`config.mk`:
```
export PLATFORM = ihp-sg13g2
export DESIGN_NAME = dm_bus_arbiter_flat
export DESIGN_NICKNAME = d
export VERILOG_FILES = /design/src/rtl/dm_arb_pkg.sv /design/src/rtl/dm_bus_arbiter_if.sv /design/src/rtl/dm_arb_pick.sv /design/src/rtl/dm_bus_arbiter.sv /design/src/flat_wrapper.sv
export SDC_FILE = /design/constraint.sdc
export NUM_CORES = 1
export LEC_CHECK = 0
export BUFFER_PORTS_ARGS = -buffer_cell sg13g2_buf_2
export CORE_AREA = 18 18 168 171
export DETAILED_ROUTE_END_ITERATION = 10
export DIE_AREA = 0 0 186 189
export GPL_TIMING_DRIVEN = 0
export PLACE_DENSITY = 0.9
export SLEW_MARGIN = 40
export SYNTH_ARGS = -nofsm -noshare
export SYNTH_HDL_FRONTEND = slang
export SYNTH_SLANG_ARGS = --single-unit
```
`constraint.sdc`:
```
create_clock -name clk -period 6.05 [get_ports clk]
set_clock_uncertainty 0.15 [all_clocks]
set_input_delay 0.3025 -clock clk [delete_from_list [all_inputs] [get_ports clk]]
set_output_delay 0.3025 -clock clk [all_outputs]
set_load 0.05 [all_outputs]
```
`src/rtl/dm_arb_pkg.sv`:
```
// Shared types and constants for the dm_bus_arbiter slice.
// Holds the FSM state enum, owner encodings, the reset value of the
// last-served pointer and the saturating watchdog-counter helper.
package dm_arb_pkg;

    typedef enum logic [1:0] {
        IDLE = 2'd0,
        XFER = 2'd1,
        RESP = 2'd2
    } state_t;

    localparam logic [1:0] OWN_NONE = 2'b00;
    localparam logic [1:0] OWN_M0   = 2'b01;
    localparam logic [1:0] OWN_M1   = 2'b10;

    // 1 = master 1 was served last, so master 0 wins the first tie.
    localparam logic LAST_RST = 1'b1;

    localparam int CNT_W = 8;

    // Increment without wrapping; the counter sticks at all-ones.
    function automatic logic [CNT_W-1:0] sat_inc(input logic [CNT_W-1:0] v);
        return (v == {CNT_W{1'b1}}) ? v : v + 1'b1;
    endfunction

endpackage

```
`src/rtl/dm_bus_arbiter_if.sv`:
```
// Bus bundle between the two masters, the arbiter and the slave bridge.
// modport slave  : the arbiter's view (it serves the masters, drives the bridge).
// modport master : the environment's view (masters and slave bridge model).
interface dm_bus_arbiter_if #(
    parameter int AW = 32,
    parameter int DW = 32
);
    logic          m0_req;
    logic          m0_we;
    logic [AW-1:0] m0_addr;
    logic [DW-1:0] m0_wdata;
    logic [3:0]    m0_be;
    logic          m0_ack;
    logic          m0_err;
    logic [DW-1:0] m0_rdata;

    logic          m1_req;
    logic          m1_we;
    logic [AW-1:0] m1_addr;
    logic [DW-1:0] m1_wdata;
    logic [3:0]    m1_be;
    logic          m1_ack;
    logic          m1_err;
    logic [DW-1:0] m1_rdata;

    logic          s_req;
    logic          s_we;
    logic [AW-1:0] s_addr;
    logic [DW-1:0] s_wdata;
    logic [3:0]    s_be;
    logic          s_ack;
    logic [DW-1:0] s_rdata;

    logic [1:0]    owner;

    modport slave (
        input  m0_req, m0_we, m0_addr, m0_wdata, m0_be,
        output m0_ack, m0_err, m0_rdata,
        input  m1_req, m1_we, m1_addr, m1_wdata, m1_be,
        output m1_ack, m1_err, m1_rdata,
        output s_req, s_we, s_addr, s_wdata, s_be,
        input  s_ack, s_rdata,
        output owner
    );

    modport master (
        output m0_req, m0_we, m0_addr, m0_wdata, m0_be,
        input  m0_ack, m0_err, m0_rdata,
        output m1_req, m1_we, m1_addr, m1_wdata, m1_be,
        input  m1_ack, m1_err, m1_rdata,
        input  s_req, s_we, s_addr, s_wdata, s_be,
        output s_ack, s_rdata,
        input  owner
    );

endinterface

```
`src/rtl/dm_arb_pick.sv`:
```
// Combinational winner select for dm_bus_arbiter.
// Build option DM_ARB_RR_EN: round-robin on ties (uses last-served pointer).
// Without it: fixed priority, master 0 wins every tie and no pointer exists.
module dm_arb_pick (
`ifdef DM_ARB_RR_EN
    input  logic last_m1,
`endif
    input  logic m0_req,
    input  logic m1_req,
    output logic any_req,
    output logic pick_m1
);

    // A lone requester always wins; only a tie consults the policy.
    always_comb begin
        any_req = m0_req | m1_req;
`ifdef DM_ARB_RR_EN
        pick_m1 = m1_req & (~m0_req | ~last_m1);
`else
        pick_m1 = m1_req & ~m0_req;
`endif
    end

endmodule

```
`src/rtl/dm_bus_arbiter.sv`:
```
// Two-master / one-slave arbiter in front of the data-memory bridge.
// Master 0 is the CPU data port, master 1 the DMA engine. Each transfer is
// latched once, forwarded to the slave, and completed with a one-cycle
// ack, or a one-cycle err if the slave stays silent for TIMEOUT cycles.
// Build option DM_ARB_RR_EN selects round-robin tie-breaking (see dm_arb_pick).
module dm_bus_arbiter
    import dm_arb_pkg::*;
#(
    parameter int AW      = 32,
    parameter int DW      = 32,
    parameter int TIMEOUT = 15
) (
    input  logic              clk,
    input  logic              rst,
    dm_bus_arbiter_if.slave   bus
);

    localparam logic [CNT_W-1:0] TO_CNT = CNT_W'(TIMEOUT);

    state_t           state_q, state_d;
    logic [CNT_W-1:0] cnt_q;
    logic [1:0]       owner_q;
    logic             err_q;
    logic [DW-1:0]    rdata_q;
    logic             s_we_q;
    logic [AW-1:0]    s_addr_q;
    logic [DW-1:0]    s_wdata_q;
    logic [3:0]       s_be_q;

    logic             any_req;
    logic             pick_m1;
    logic             timeout_hit;
    logic             resp_m0;
    logic             resp_m1;

`ifdef DM_ARB_RR_EN
    logic             last_m1_q;
`endif

    dm_arb_pick u_pick (
`ifdef DM_ARB_RR_EN
        .last_m1 (last_m1_q),
`endif
        .m0_req  (bus.m0_req),
        .m1_req  (bus.m1_req),
        .any_req (any_req),
        .pick_m1 (pick_m1)
    );

    // Watchdog compares the registered count, so the error lands TIMEOUT+2
    // cycles after the request and a same-cycle s_ack still takes priority.
    assign timeout_hit = (cnt_q >= TO_CNT);

    // State register; reset aborts any transfer in flight.
    always_ff @(posedge clk or posedge rst) begin
        if (rst) state_q <= IDLE;
        else     state_q <= state_d;
    end

    // Next-state logic: grant in IDLE, wait for ack or timeout, one response cycle.
    always_comb begin
        state_d = state_q;
        case (state_q)
            IDLE:    if (any_req) state_d = XFER;
            XFER:    if (bus.s_ack || timeout_hit) state_d = RESP;
            RESP:    state_d = IDLE;
            default: state_d = IDLE;
        endcase
    end

    // Transfer latches, watchdog counter and response capture.
    always_ff @(posedge clk or posedge rst) begin
        if (rst) begin
            cnt_q     <= '0;
            owner_q   <= OWN_NONE;
            err_q     <= 1'b0;
            rdata_q   <= '0;
            s_we_q    <= 1'b0;
            s_addr_q  <= '0;
            s_wdata_q <= '0;
            s_be_q    <= '0;
        end else begin
            case (state_q)
                IDLE: begin
                    cnt_q <= '0;
                    if (any_req) begin
                        owner_q   <= pick_m1 ? OWN_M1        : OWN_M0;
                        s_we_q    <= pick_m1 ? bus.m1_we     : bus.m0_we;
                        s_addr_q  <= pick_m1 ? bus.m1_addr   : bus.m0_addr;
                        s_wdata_q <= pick_m1 ? bus.m1_wdata  : bus.m0_wdata;
                        s_be_q    <= pick_m1 ? bus.m1_be     : bus.m0_be;
                    end
                end
                XFER: begin
                    if (bus.s_ack) begin
                        rdata_q <= bus.s_rdata;
                        err_q   <= 1'b0;
                    end else begin
                        cnt_q <= sat_inc(cnt_q);
                        if (timeout_hit) begin
                            rdata_q <= '0;
                            err_q   <= 1'b1;
                        end
                    end
                end
                RESP: begin
                    cnt_q   <= '0;
                    owner_q <= OWN_NONE;
                end
                default: begin
                    cnt_q   <= '0;
                    owner_q <= OWN_NONE;
                end
            endcase
        end
    end

`ifdef DM_ARB_RR_EN
    // Remember who was served so the other master wins the next tie.
    always_ff @(posedge clk or posedge rst) begin
        if (rst)                  last_m1_q <= LAST_RST;
        else if (state_q == RESP) last_m1_q <= (owner_q == OWN_M1);
    end
`endif

    assign resp_m0 = (state_q == RESP) && (owner_q == OWN_M0);
    assign resp_m1 = (state_q == RESP) && (owner_q == OWN_M1);

    assign bus.s_req   = (state_q == XFER);
    assign bus.s_we    = s_we_q;
    assign bus.s_addr  = s_addr_q;
    assign bus.s_wdata = s_wdata_q;
    assign bus.s_be    = s_be_q;
    assign bus.owner   = owner_q;

    // Only the winner sees a response; the other master's outputs stay 0.
    assign bus.m0_ack   = resp_m0 & ~err_q;
    assign bus.m0_err   = resp_m0 &  err_q;
    assign bus.m0_rdata = resp_m0 ? rdata_q : '0;
    assign bus.m1_ack   = resp_m1 & ~err_q;
    assign bus.m1_err   = resp_m1 &  err_q;
    assign bus.m1_rdata = resp_m1 ? rdata_q : '0;

endmodule

```
`src/flat_wrapper.sv`:
```
// flat-port wrapper written by rule: the top's interface ports become plain ports
module dm_bus_arbiter_flat import dm_arb_pkg::*;
#(
    parameter int AW      = 32,
    parameter int DW      = 32,
    parameter int TIMEOUT = 15
)
  (clk, rst, bus_m0_req, bus_m0_we, bus_m0_addr, bus_m0_wdata, bus_m0_be, bus_m0_ack, bus_m0_err, bus_m0_rdata, bus_m1_req, bus_m1_we, bus_m1_addr, bus_m1_wdata, bus_m1_be, bus_m1_ack, bus_m1_err, bus_m1_rdata, bus_s_req, bus_s_we, bus_s_addr, bus_s_wdata, bus_s_be, bus_s_ack, bus_s_rdata, bus_owner);
  dm_bus_arbiter_if #(.AW(AW), .DW(DW)) bus_i ();
  input  logic clk;
  input  logic rst;
  input wire logic [$bits(bus_i.m0_req)-1:0] bus_m0_req;
  input wire logic [$bits(bus_i.m0_we)-1:0] bus_m0_we;
  input wire logic [$bits(bus_i.m0_addr)-1:0] bus_m0_addr;
  input wire logic [$bits(bus_i.m0_wdata)-1:0] bus_m0_wdata;
  input wire logic [$bits(bus_i.m0_be)-1:0] bus_m0_be;
  output wire logic [$bits(bus_i.m0_ack)-1:0] bus_m0_ack;
  output wire logic [$bits(bus_i.m0_err)-1:0] bus_m0_err;
  output wire logic [$bits(bus_i.m0_rdata)-1:0] bus_m0_rdata;
  input wire logic [$bits(bus_i.m1_req)-1:0] bus_m1_req;
  input wire logic [$bits(bus_i.m1_we)-1:0] bus_m1_we;
  input wire logic [$bits(bus_i.m1_addr)-1:0] bus_m1_addr;
  input wire logic [$bits(bus_i.m1_wdata)-1:0] bus_m1_wdata;
  input wire logic [$bits(bus_i.m1_be)-1:0] bus_m1_be;
  output wire logic [$bits(bus_i.m1_ack)-1:0] bus_m1_ack;
  output wire logic [$bits(bus_i.m1_err)-1:0] bus_m1_err;
  output wire logic [$bits(bus_i.m1_rdata)-1:0] bus_m1_rdata;
  output wire logic [$bits(bus_i.s_req)-1:0] bus_s_req;
  output wire logic [$bits(bus_i.s_we)-1:0] bus_s_we;
  output wire logic [$bits(bus_i.s_addr)-1:0] bus_s_addr;
  output wire logic [$bits(bus_i.s_wdata)-1:0] bus_s_wdata;
  output wire logic [$bits(bus_i.s_be)-1:0] bus_s_be;
  input wire logic [$bits(bus_i.s_ack)-1:0] bus_s_ack;
  input wire logic [$bits(bus_i.s_rdata)-1:0] bus_s_rdata;
  output wire logic [$bits(bus_i.owner)-1:0] bus_owner;
  assign bus_i.m0_req = bus_m0_req;
  assign bus_i.m0_we = bus_m0_we;
  assign bus_i.m0_addr = bus_m0_addr;
  assign bus_i.m0_wdata = bus_m0_wdata;
  assign bus_i.m0_be = bus_m0_be;
  assign bus_m0_ack = bus_i.m0_ack;
  assign bus_m0_err = bus_i.m0_err;
  assign bus_m0_rdata = bus_i.m0_rdata;
  assign bus_i.m1_req = bus_m1_req;
  assign bus_i.m1_we = bus_m1_we;
  assign bus_i.m1_addr = bus_m1_addr;
  assign bus_i.m1_wdata = bus_m1_wdata;
  assign bus_i.m1_be = bus_m1_be;
  assign bus_m1_ack = bus_i.m1_ack;
  assign bus_m1_err = bus_i.m1_err;
  assign bus_m1_rdata = bus_i.m1_rdata;
  assign bus_s_req = bus_i.s_req;
  assign bus_s_we = bus_i.s_we;
  assign bus_s_addr = bus_i.s_addr;
  assign bus_s_wdata = bus_i.s_wdata;
  assign bus_s_be = bus_i.s_be;
  assign bus_i.s_ack = bus_s_ack;
  assign bus_i.s_rdata = bus_s_rdata;
  assign bus_owner = bus_i.owner;
  dm_bus_arbiter #(.AW(AW), .DW(DW), .TIMEOUT(TIMEOUT)) u_core (.clk(clk), .rst(rst), .bus(bus_i));
endmodule
```
==> out/results.txt, run 1 <==
Sw Ratio: 0.342
First-pass iteration count of the detailed router: 5
Number of global-route vias before repair: 7321
# resized after CTS: 0
Max-Cap Viols: 0
Crit path cell chain: nand2b_1, nor3_1, buf_2, buf_8, buf_1, and2_1, buf_2
Total grt overflow: 0
CTS Buf Count: 49
Drt first-iter violations: 837
Min Hold Slack: 0.0174 ns
Chip Height: 189 um
Setup CP Type: flop to output port
Clock group share of total power: 0.259
Tcrit/Tclk final: 0.336
Relative slew slack: 0.884
Worst Setup Start Kind: flop
Post-Syn Nets: 804
Power Total: 4380 uW
Failing checks: fanout limit
Static leakage: 0.517 uW
Synthesis-to-finish area growth: 51.5%
Tap cell count: 0
Peak supply drop: 3.55 mV
Critical path's largest stage delay: 0.21 ns
Hold Crit Class: input pin to flop
H-tree depth: 5
Wire per inst: 38.0 um
Area share of the largest cell type after synthesis: 0.479
Crit path DAT: 1.58 ns
Top cell by count, worst path: buf_2
Commonest non-fill, non-tap cell in the layout: buf_2
# rows: 40
Sink Count: 114
Placed cells: 1013
Global-route wire length before repair: 61.9 mm
Synth area leader: dfrbpq_1
Sw Pwr: 1500 uW
Root Driver: buf_8
Comb pwr share: 0.358
Unrepaired setup endpoints after global routing: no
Routability cong.: 0.594
Top_reg_cell synth: dfrbpq_1
Pwr/cell area: 248 nW/um^2
Mean post-synth cell area: 18.5 um^2
Total global-route track usage: 0.159
Critical Path RT: 5.60 ns
DPL Wire Length: 26.5 mm
Max-slew violations: 0
Int Power: 2880 uW
Die area: 35200 um^2
Number of diodes: 0
Final hold viol count: 0
Maximum buffer depth of the clock tree: 3
Max-fanout violation count: 1
Synthesis Warnings: 1
Share of the yosys chip area belonging to registers: 0.479
CP max stage cell: dfrbpq_1
IO Port Bufs: 313
Finished Layout Cells: 1142
CTS tree: done
Initial Util: 0.515
Cell Area, Synth: 11700 um^2
Final Setup Violations: 0
Post-Syn Instances: 629
Synth unique cells: 33
Via Count: 7580
Synth area leaders: dfrbpq_1, mux2_1, nand3_1, and2_1, buf_8
Status: complete, but fails checks
Most frequent cells in the layout: buf_2, nand3_1, dfrbpq_1, mux2_1, buf_1
Core area: 22600 um^2
Routed Antenna Nets: 0
Worst skew pair latency: 0.37 ns
Post-CTS setup buffer count: 0
Initial antenna violation count: 0
Setup TNS: 0 ns
Share of power burned in registers: 0.382
Die X: 186 um
Fraction of layout cells with a size suffix above 1: 0.370
Largest net degree at the start of global routing: 17
CTS Hold Bufs: 62
Via-to-Cell Ratio: 6.64
Ports: 315
Crit path max fanout: 8
Worst Tran Pin Value: 0.291 ns
Fmax achieved: 492 MHz
CP endpoint kind: output port
Layout Nets: 1305
FF+latch count, synth: 114
Number of remaining DRC errors: 0
Routed wire length: 43.4 mm
CTS clk-pin slew, worst paths: 0.03 ns
Post-layout min period: 2.03 ns
-- cell type report --
class                           instances  area (um^2)
Multi-Input combinational cell        441         4870
Inverter                               10         61.7
Fill cell                             790         4990
Clock inverter                         14         76.2
Sequential cell                       114         5580
Buffer                                 64         1130
Timing Repair Buffer                  450         4420
Clock buffer                           49         1500
-- routing by layer --
metal | global-route usage | up-vias | routed length, um
Metal3 | 0.231 | 581 | 18400
Metal4 | 0.0271 | 13 | 4500
Metal5 | 0 | - | 106
Metal1 | - | 3346 | -
Metal2 | 0.396 | 3640 | 20400
-- sequential cells by signal, summed over array words and instances, names as in the netlist --
| signal | count |
|---|---|
| u_core.bus.s_addr | 32 |
| u_core.bus.s_wdata | 32 |
| u_core.rdata_q | 32 |
| u_core.cnt_q | 8 |
| u_core.bus.s_be | 4 |
| u_core.bus.owner | 2 |
| u_core.state_q | 2 |
| u_core.bus.s_we | 1 |
| u_core.err_q | 1 |
-- cell usage after synthesis, types with 7 or more instances --
cell type and count:
nand3_1 141, inv_1 8, buf_8 17, buf_4 13, buf_1 10, nand2_1 36, buf_16 7, and2_1 71
o21ai_1 31, nand4_1 34, buf_2 17, dfrbpq_1 114, mux2_1 88
-- worst paths after layout --
check                      depth (start not counted)  slack [ns]               from                      to
max in group asynchronous                          7        4.73                rst      u_core.rdata_q[16]
min reg2reg                                        1        0.17  u_core.state_q[1]     u_core.bus.owner[0]
min in group asynchronous                          4        0.40                rst  u_core.bus.s_wdata[14]
max reg2reg                                        7        4.37  u_core.state_q[0]  u_core.bus.s_wdata[14]
max                                                7        4.02  u_core.state_q[0]        bus_m1_rdata[13]
min                                                3        0.02   bus_m1_wdata[30]  u_core.bus.s_wdata[30]
-- per-stage QoR --
step / instance area, um^2 / util / setup slack, ns
final: 17700 / 0.780 / 4.02
after global routing: 17700 / 0.780 / 3.92
after CTS: 17600 / 0.777 / 4.03
after detailed placement: 15000 / 0.663 / 4.20
after global placement: 14500 / 0.640 / 2.66
after floorplan: 11700 / - / 3.43
-- power by group through the flow --
stage                     clock network, uW  registers [uW]  logic, uW
final                                  1140            1670       1570
after global routing                   1170            1690       1640
after CTS                              1110            1650       1520
after detailed placement                  0            1650       1400
after global placement                    0            1640       1340
after floorplan                           0            1990        597
-- critical path, delay by kind of cell (launching register included) --
kind | cells | cell delay (ns)
buffers and inverters | 4 | 0.65
AND/OR/NAND/NOR | 3 | 0.36
flip-flops | 1 | 0.21
-- cells by family after synthesis --
logic type      count (synthesis)  share of synthesized area
compound gates                 42                     0.0344
mux                            88                      0.137
simple gates                  311                      0.247
flops                         114                      0.479
buf+inv                        74                      0.103
Note: power is estimated with default switching activity, not from simulation.
==> inputs of run 2 (changes only) <==
--- a/config.mk
+++ b/config.mk
@@ -6,11 +6,11 @@
 export NUM_CORES = 1
 export LEC_CHECK = 0
 export BUFFER_PORTS_ARGS = -buffer_cell sg13g2_buf_2
-export CORE_AREA = 18 18 168 171
+export CORE_AREA = 18 18 172 175
 export DETAILED_ROUTE_END_ITERATION = 10
-export DIE_AREA = 0 0 186 189
+export DIE_AREA = 0 0 190 193
 export GPL_TIMING_DRIVEN = 0
-export PLACE_DENSITY = 0.9
+export PLACE_DENSITY = 0.86
 export SLEW_MARGIN = 40
 export SYNTH_ARGS = -nofsm -noshare
 export SYNTH_HDL_FRONTEND = slang
==> constraint.sdc (replaced) <==
create_clock -name clk -period 2 [get_ports clk]
set_clock_uncertainty 0.15 [all_clocks]
set_input_delay 0.1 -clock clk [delete_from_list [all_inputs] [get_ports clk]]
set_output_delay 0.1 -clock clk [all_outputs]
set_load 0.05 [all_outputs]
==> run 2 against run 1 <==
The flow still finishes with violations (fanout limit). Setup slack lost 3.9 ns. Final area grew 10%. Sequential cell count is the same. Combinational power grew to 3.3 times the previous value. Sequential power grew to 3.1 times the previous value. First-iteration DRC count shrank 21%. Largest cell class is now non-clock buffers. Largest power group is now combinational logic.
==> out/results.txt, run 2 (synthesis results as in run 1) <==
Setup CP Type: flop to flop
Hold Crit Class: input pin to flop
Pwr/cell area: 702 nW/um^2 (+180%)
Status: complete, but fails checks
Routed wire length: 47.7 mm (+9.9%)
Post-layout min period: 1.92 ns
Final hold viol count: 0 (unchanged)
Reg2Reg Depth: 8 (+1)
Root Driver: buf_8
Routed Metal4 length: 5.09 mm (+13%)
Wire per inst: 38.1 um (+0.19%)
Utilization after layout: 0.819 (+0.0395)
# rows: 41 (+2.5%)
Total global-route track usage: 0.171 (+0.0121)
Routed Antenna Nets: 0 (unchanged)
DPL Wire Length: 27.9 mm (+5.0%)
Max-Cap Viols: 0 (unchanged)
CTS clk-pin slew, worst paths: 0.03 ns (about the same)
Relative slew slack: 0.885 (+0.00147)
Peak supply drop: 7.53 mV (+110%)
Tcrit/Tclk final: 0.959
Static leakage: 0.537 uW (+3.8%)
Core area: 23800 um^2 (+5.1%)
Synthesis-to-finish area growth: 67.4%
Worst Tran Pin Value: 0.288 ns (-0.00369 ns)
Global-route wire length before repair: 68.9 mm (+11%)
Layout Nets: 1416 (+8.5%)
Worst Setup Start Kind: flop
CP endpoint kind: flop
Tap cell count: 0 (unchanged)
Sink Count: 114 (unchanged)
Initial Util: 0.489 (-0.0251)
Commonest non-fill, non-tap cell in the layout: buf_2
Largest net degree at the start of global routing: 17 (unchanged)
Routability cong.: 0.598 (+0.76%)
Max-slew violations: 0 (unchanged)
RR Startpoint: u_core.state_q[0]
Post-CTS setup buffer count: 0 (unchanged)
Ports: 315 (unchanged)
R2r setup slk: 0.08 ns (-4.29 ns)
IO Port Bufs: 313 (unchanged)
H-tree depth: 5 (unchanged)
Setup TNS: 0 ns (unchanged)
Initial antenna violation count: 0 (unchanged)
Capture point of the worst reg-to-reg path: u_core.bus.s_be[2]
Fmax achieved: 521 MHz
Maximum buffer depth of the clock tree: 3 (unchanged)
Worst skew pair latency: 0.36 ns (about the same)
Power Total: 13700 uW (+210%)
Setup crit start: u_core.state_q[0]
Critical Path Sink: u_core.bus.s_be[2]
Hold path start: bus_s_ack
First-pass iteration count of the detailed router: 5 (unchanged)
Fill cells: 658 (-17%)
Crit path max fanout: 8 (unchanged)
CTS Buf Count: 49 (unchanged)
Metal2 wire length: 22.2 mm (+8.6%)
Die area: 36700 um^2 (+4.3%)
Place WS: 0.311 ns (-3.89 ns)
Fraction of layout cells with a size suffix above 1: 0.342 (-0.0271)
Critical Path RT: 2.10 ns (-3.50 ns)
Fin worst setup slack: 0.0810 ns (-3.94 ns)
Number of remaining DRC errors: 0 (unchanged)
Most frequent cells in the layout: buf_2, dlygate4sd3_1, nand3_1, dfrbpq_1, mux2_1
Drt first-iter violations: 658 (-21%)
Unrepaired setup endpoints after global routing: no
CTS tree: done
Final Setup Violations: 0 (unchanged)
Total grt overflow: 0 (unchanged)
Via-to-Cell Ratio: 6.52 (-1.7%)
Failing checks: fanout limit
Chip Height: 193 um (+2.1%)
Max-fanout violation count: 1 (unchanged)
Die X: 190 um (+2.2%)
Via Count: 8174 (+7.8%)
Crit path DAT: 2.02 ns (+0.44 ns)
Number of diodes: 0 (unchanged)
Routed wl Metal3: 20.4 mm (+11%)
Number of global-route vias before repair: 8043 (+9.9%)
-- run 2: changes by cell type in the layout (fill, tap and decap cells not counted), sizes merged --
cell / change
dlygate4sd3: +112
buf: -1
-- run 2: worst min-delay path by stage --
stage,cells after the start,slack (ns),to
after global routing,4,0.03,u_core.rdata_q[31]
after floorplan,2,0.07,u_core.bus.s_be[0]
after global placement,3,0.13,u_core.bus.s_wdata[19]
after detailed placement,3,0.13,u_core.bus.s_wdata[25]
final,4,0.02,u_core.rdata_q[31]
after CTS,4,0.01,u_core.rdata_q[31]
-- run 2: report_power, final --
group | switching [uW] | internal (uW)
logic | 3030 | 2100
clock network | 1060 | 2390
registers | 595 | 4520
-- run 2: worst max-delay path, cell delays in order (launching register included) --
cell and delay [ns]:
dfrbpq_2 0.21, nor2_1 0.09, buf_2 0.13, buf_2 0.11, buf_4 0.14, nand3_1 0.11
dlygate4sd3_1 0.43, nand3_1 0.05, dlygate4sd3_1 0.38
-- run 2: timing repair --
item,4_1_cts,5_1_grt
endpoints found under the hold margin,104,0
gates resized for setup,0,8
hold buffers,177,0
endpoints found under the setup margin,0,9
-- run 2: per-stage QoR --
stage	instance area [um^2]	hold slack, ns	instances
2_1_floorplan	11700	0.0665	629
3_3_place_gp	14500	0.131	942
3_5_place_dp	15000	0.135	1013
4_1_cts	19500	0.0116	1253
5_1_grt	19500	0.0337	1253
6_report	19500	0.0187	1253
-- run 2: per-layer routing --
metal	share of wire	track usage	up-vias
Metal1	-	-	3569
Metal2	0.47	0.420	3977
Metal3	0.43	0.250	620
Metal4	0.11	0.0413	8
Metal5	0.00094	0	-
-- run 2: area by class of cell --
class                   count  area [um^2]  share of cell area
flip-flops and latches    114         5590               0.287
repair buffers            561         6260               0.321
clock buffers              49         1500              0.0771
multi-input cells         441         4870               0.250
clock inverters            14         76.2             0.00391
inverters                  10         63.5             0.00326
plain buffers              64         1140              0.0585
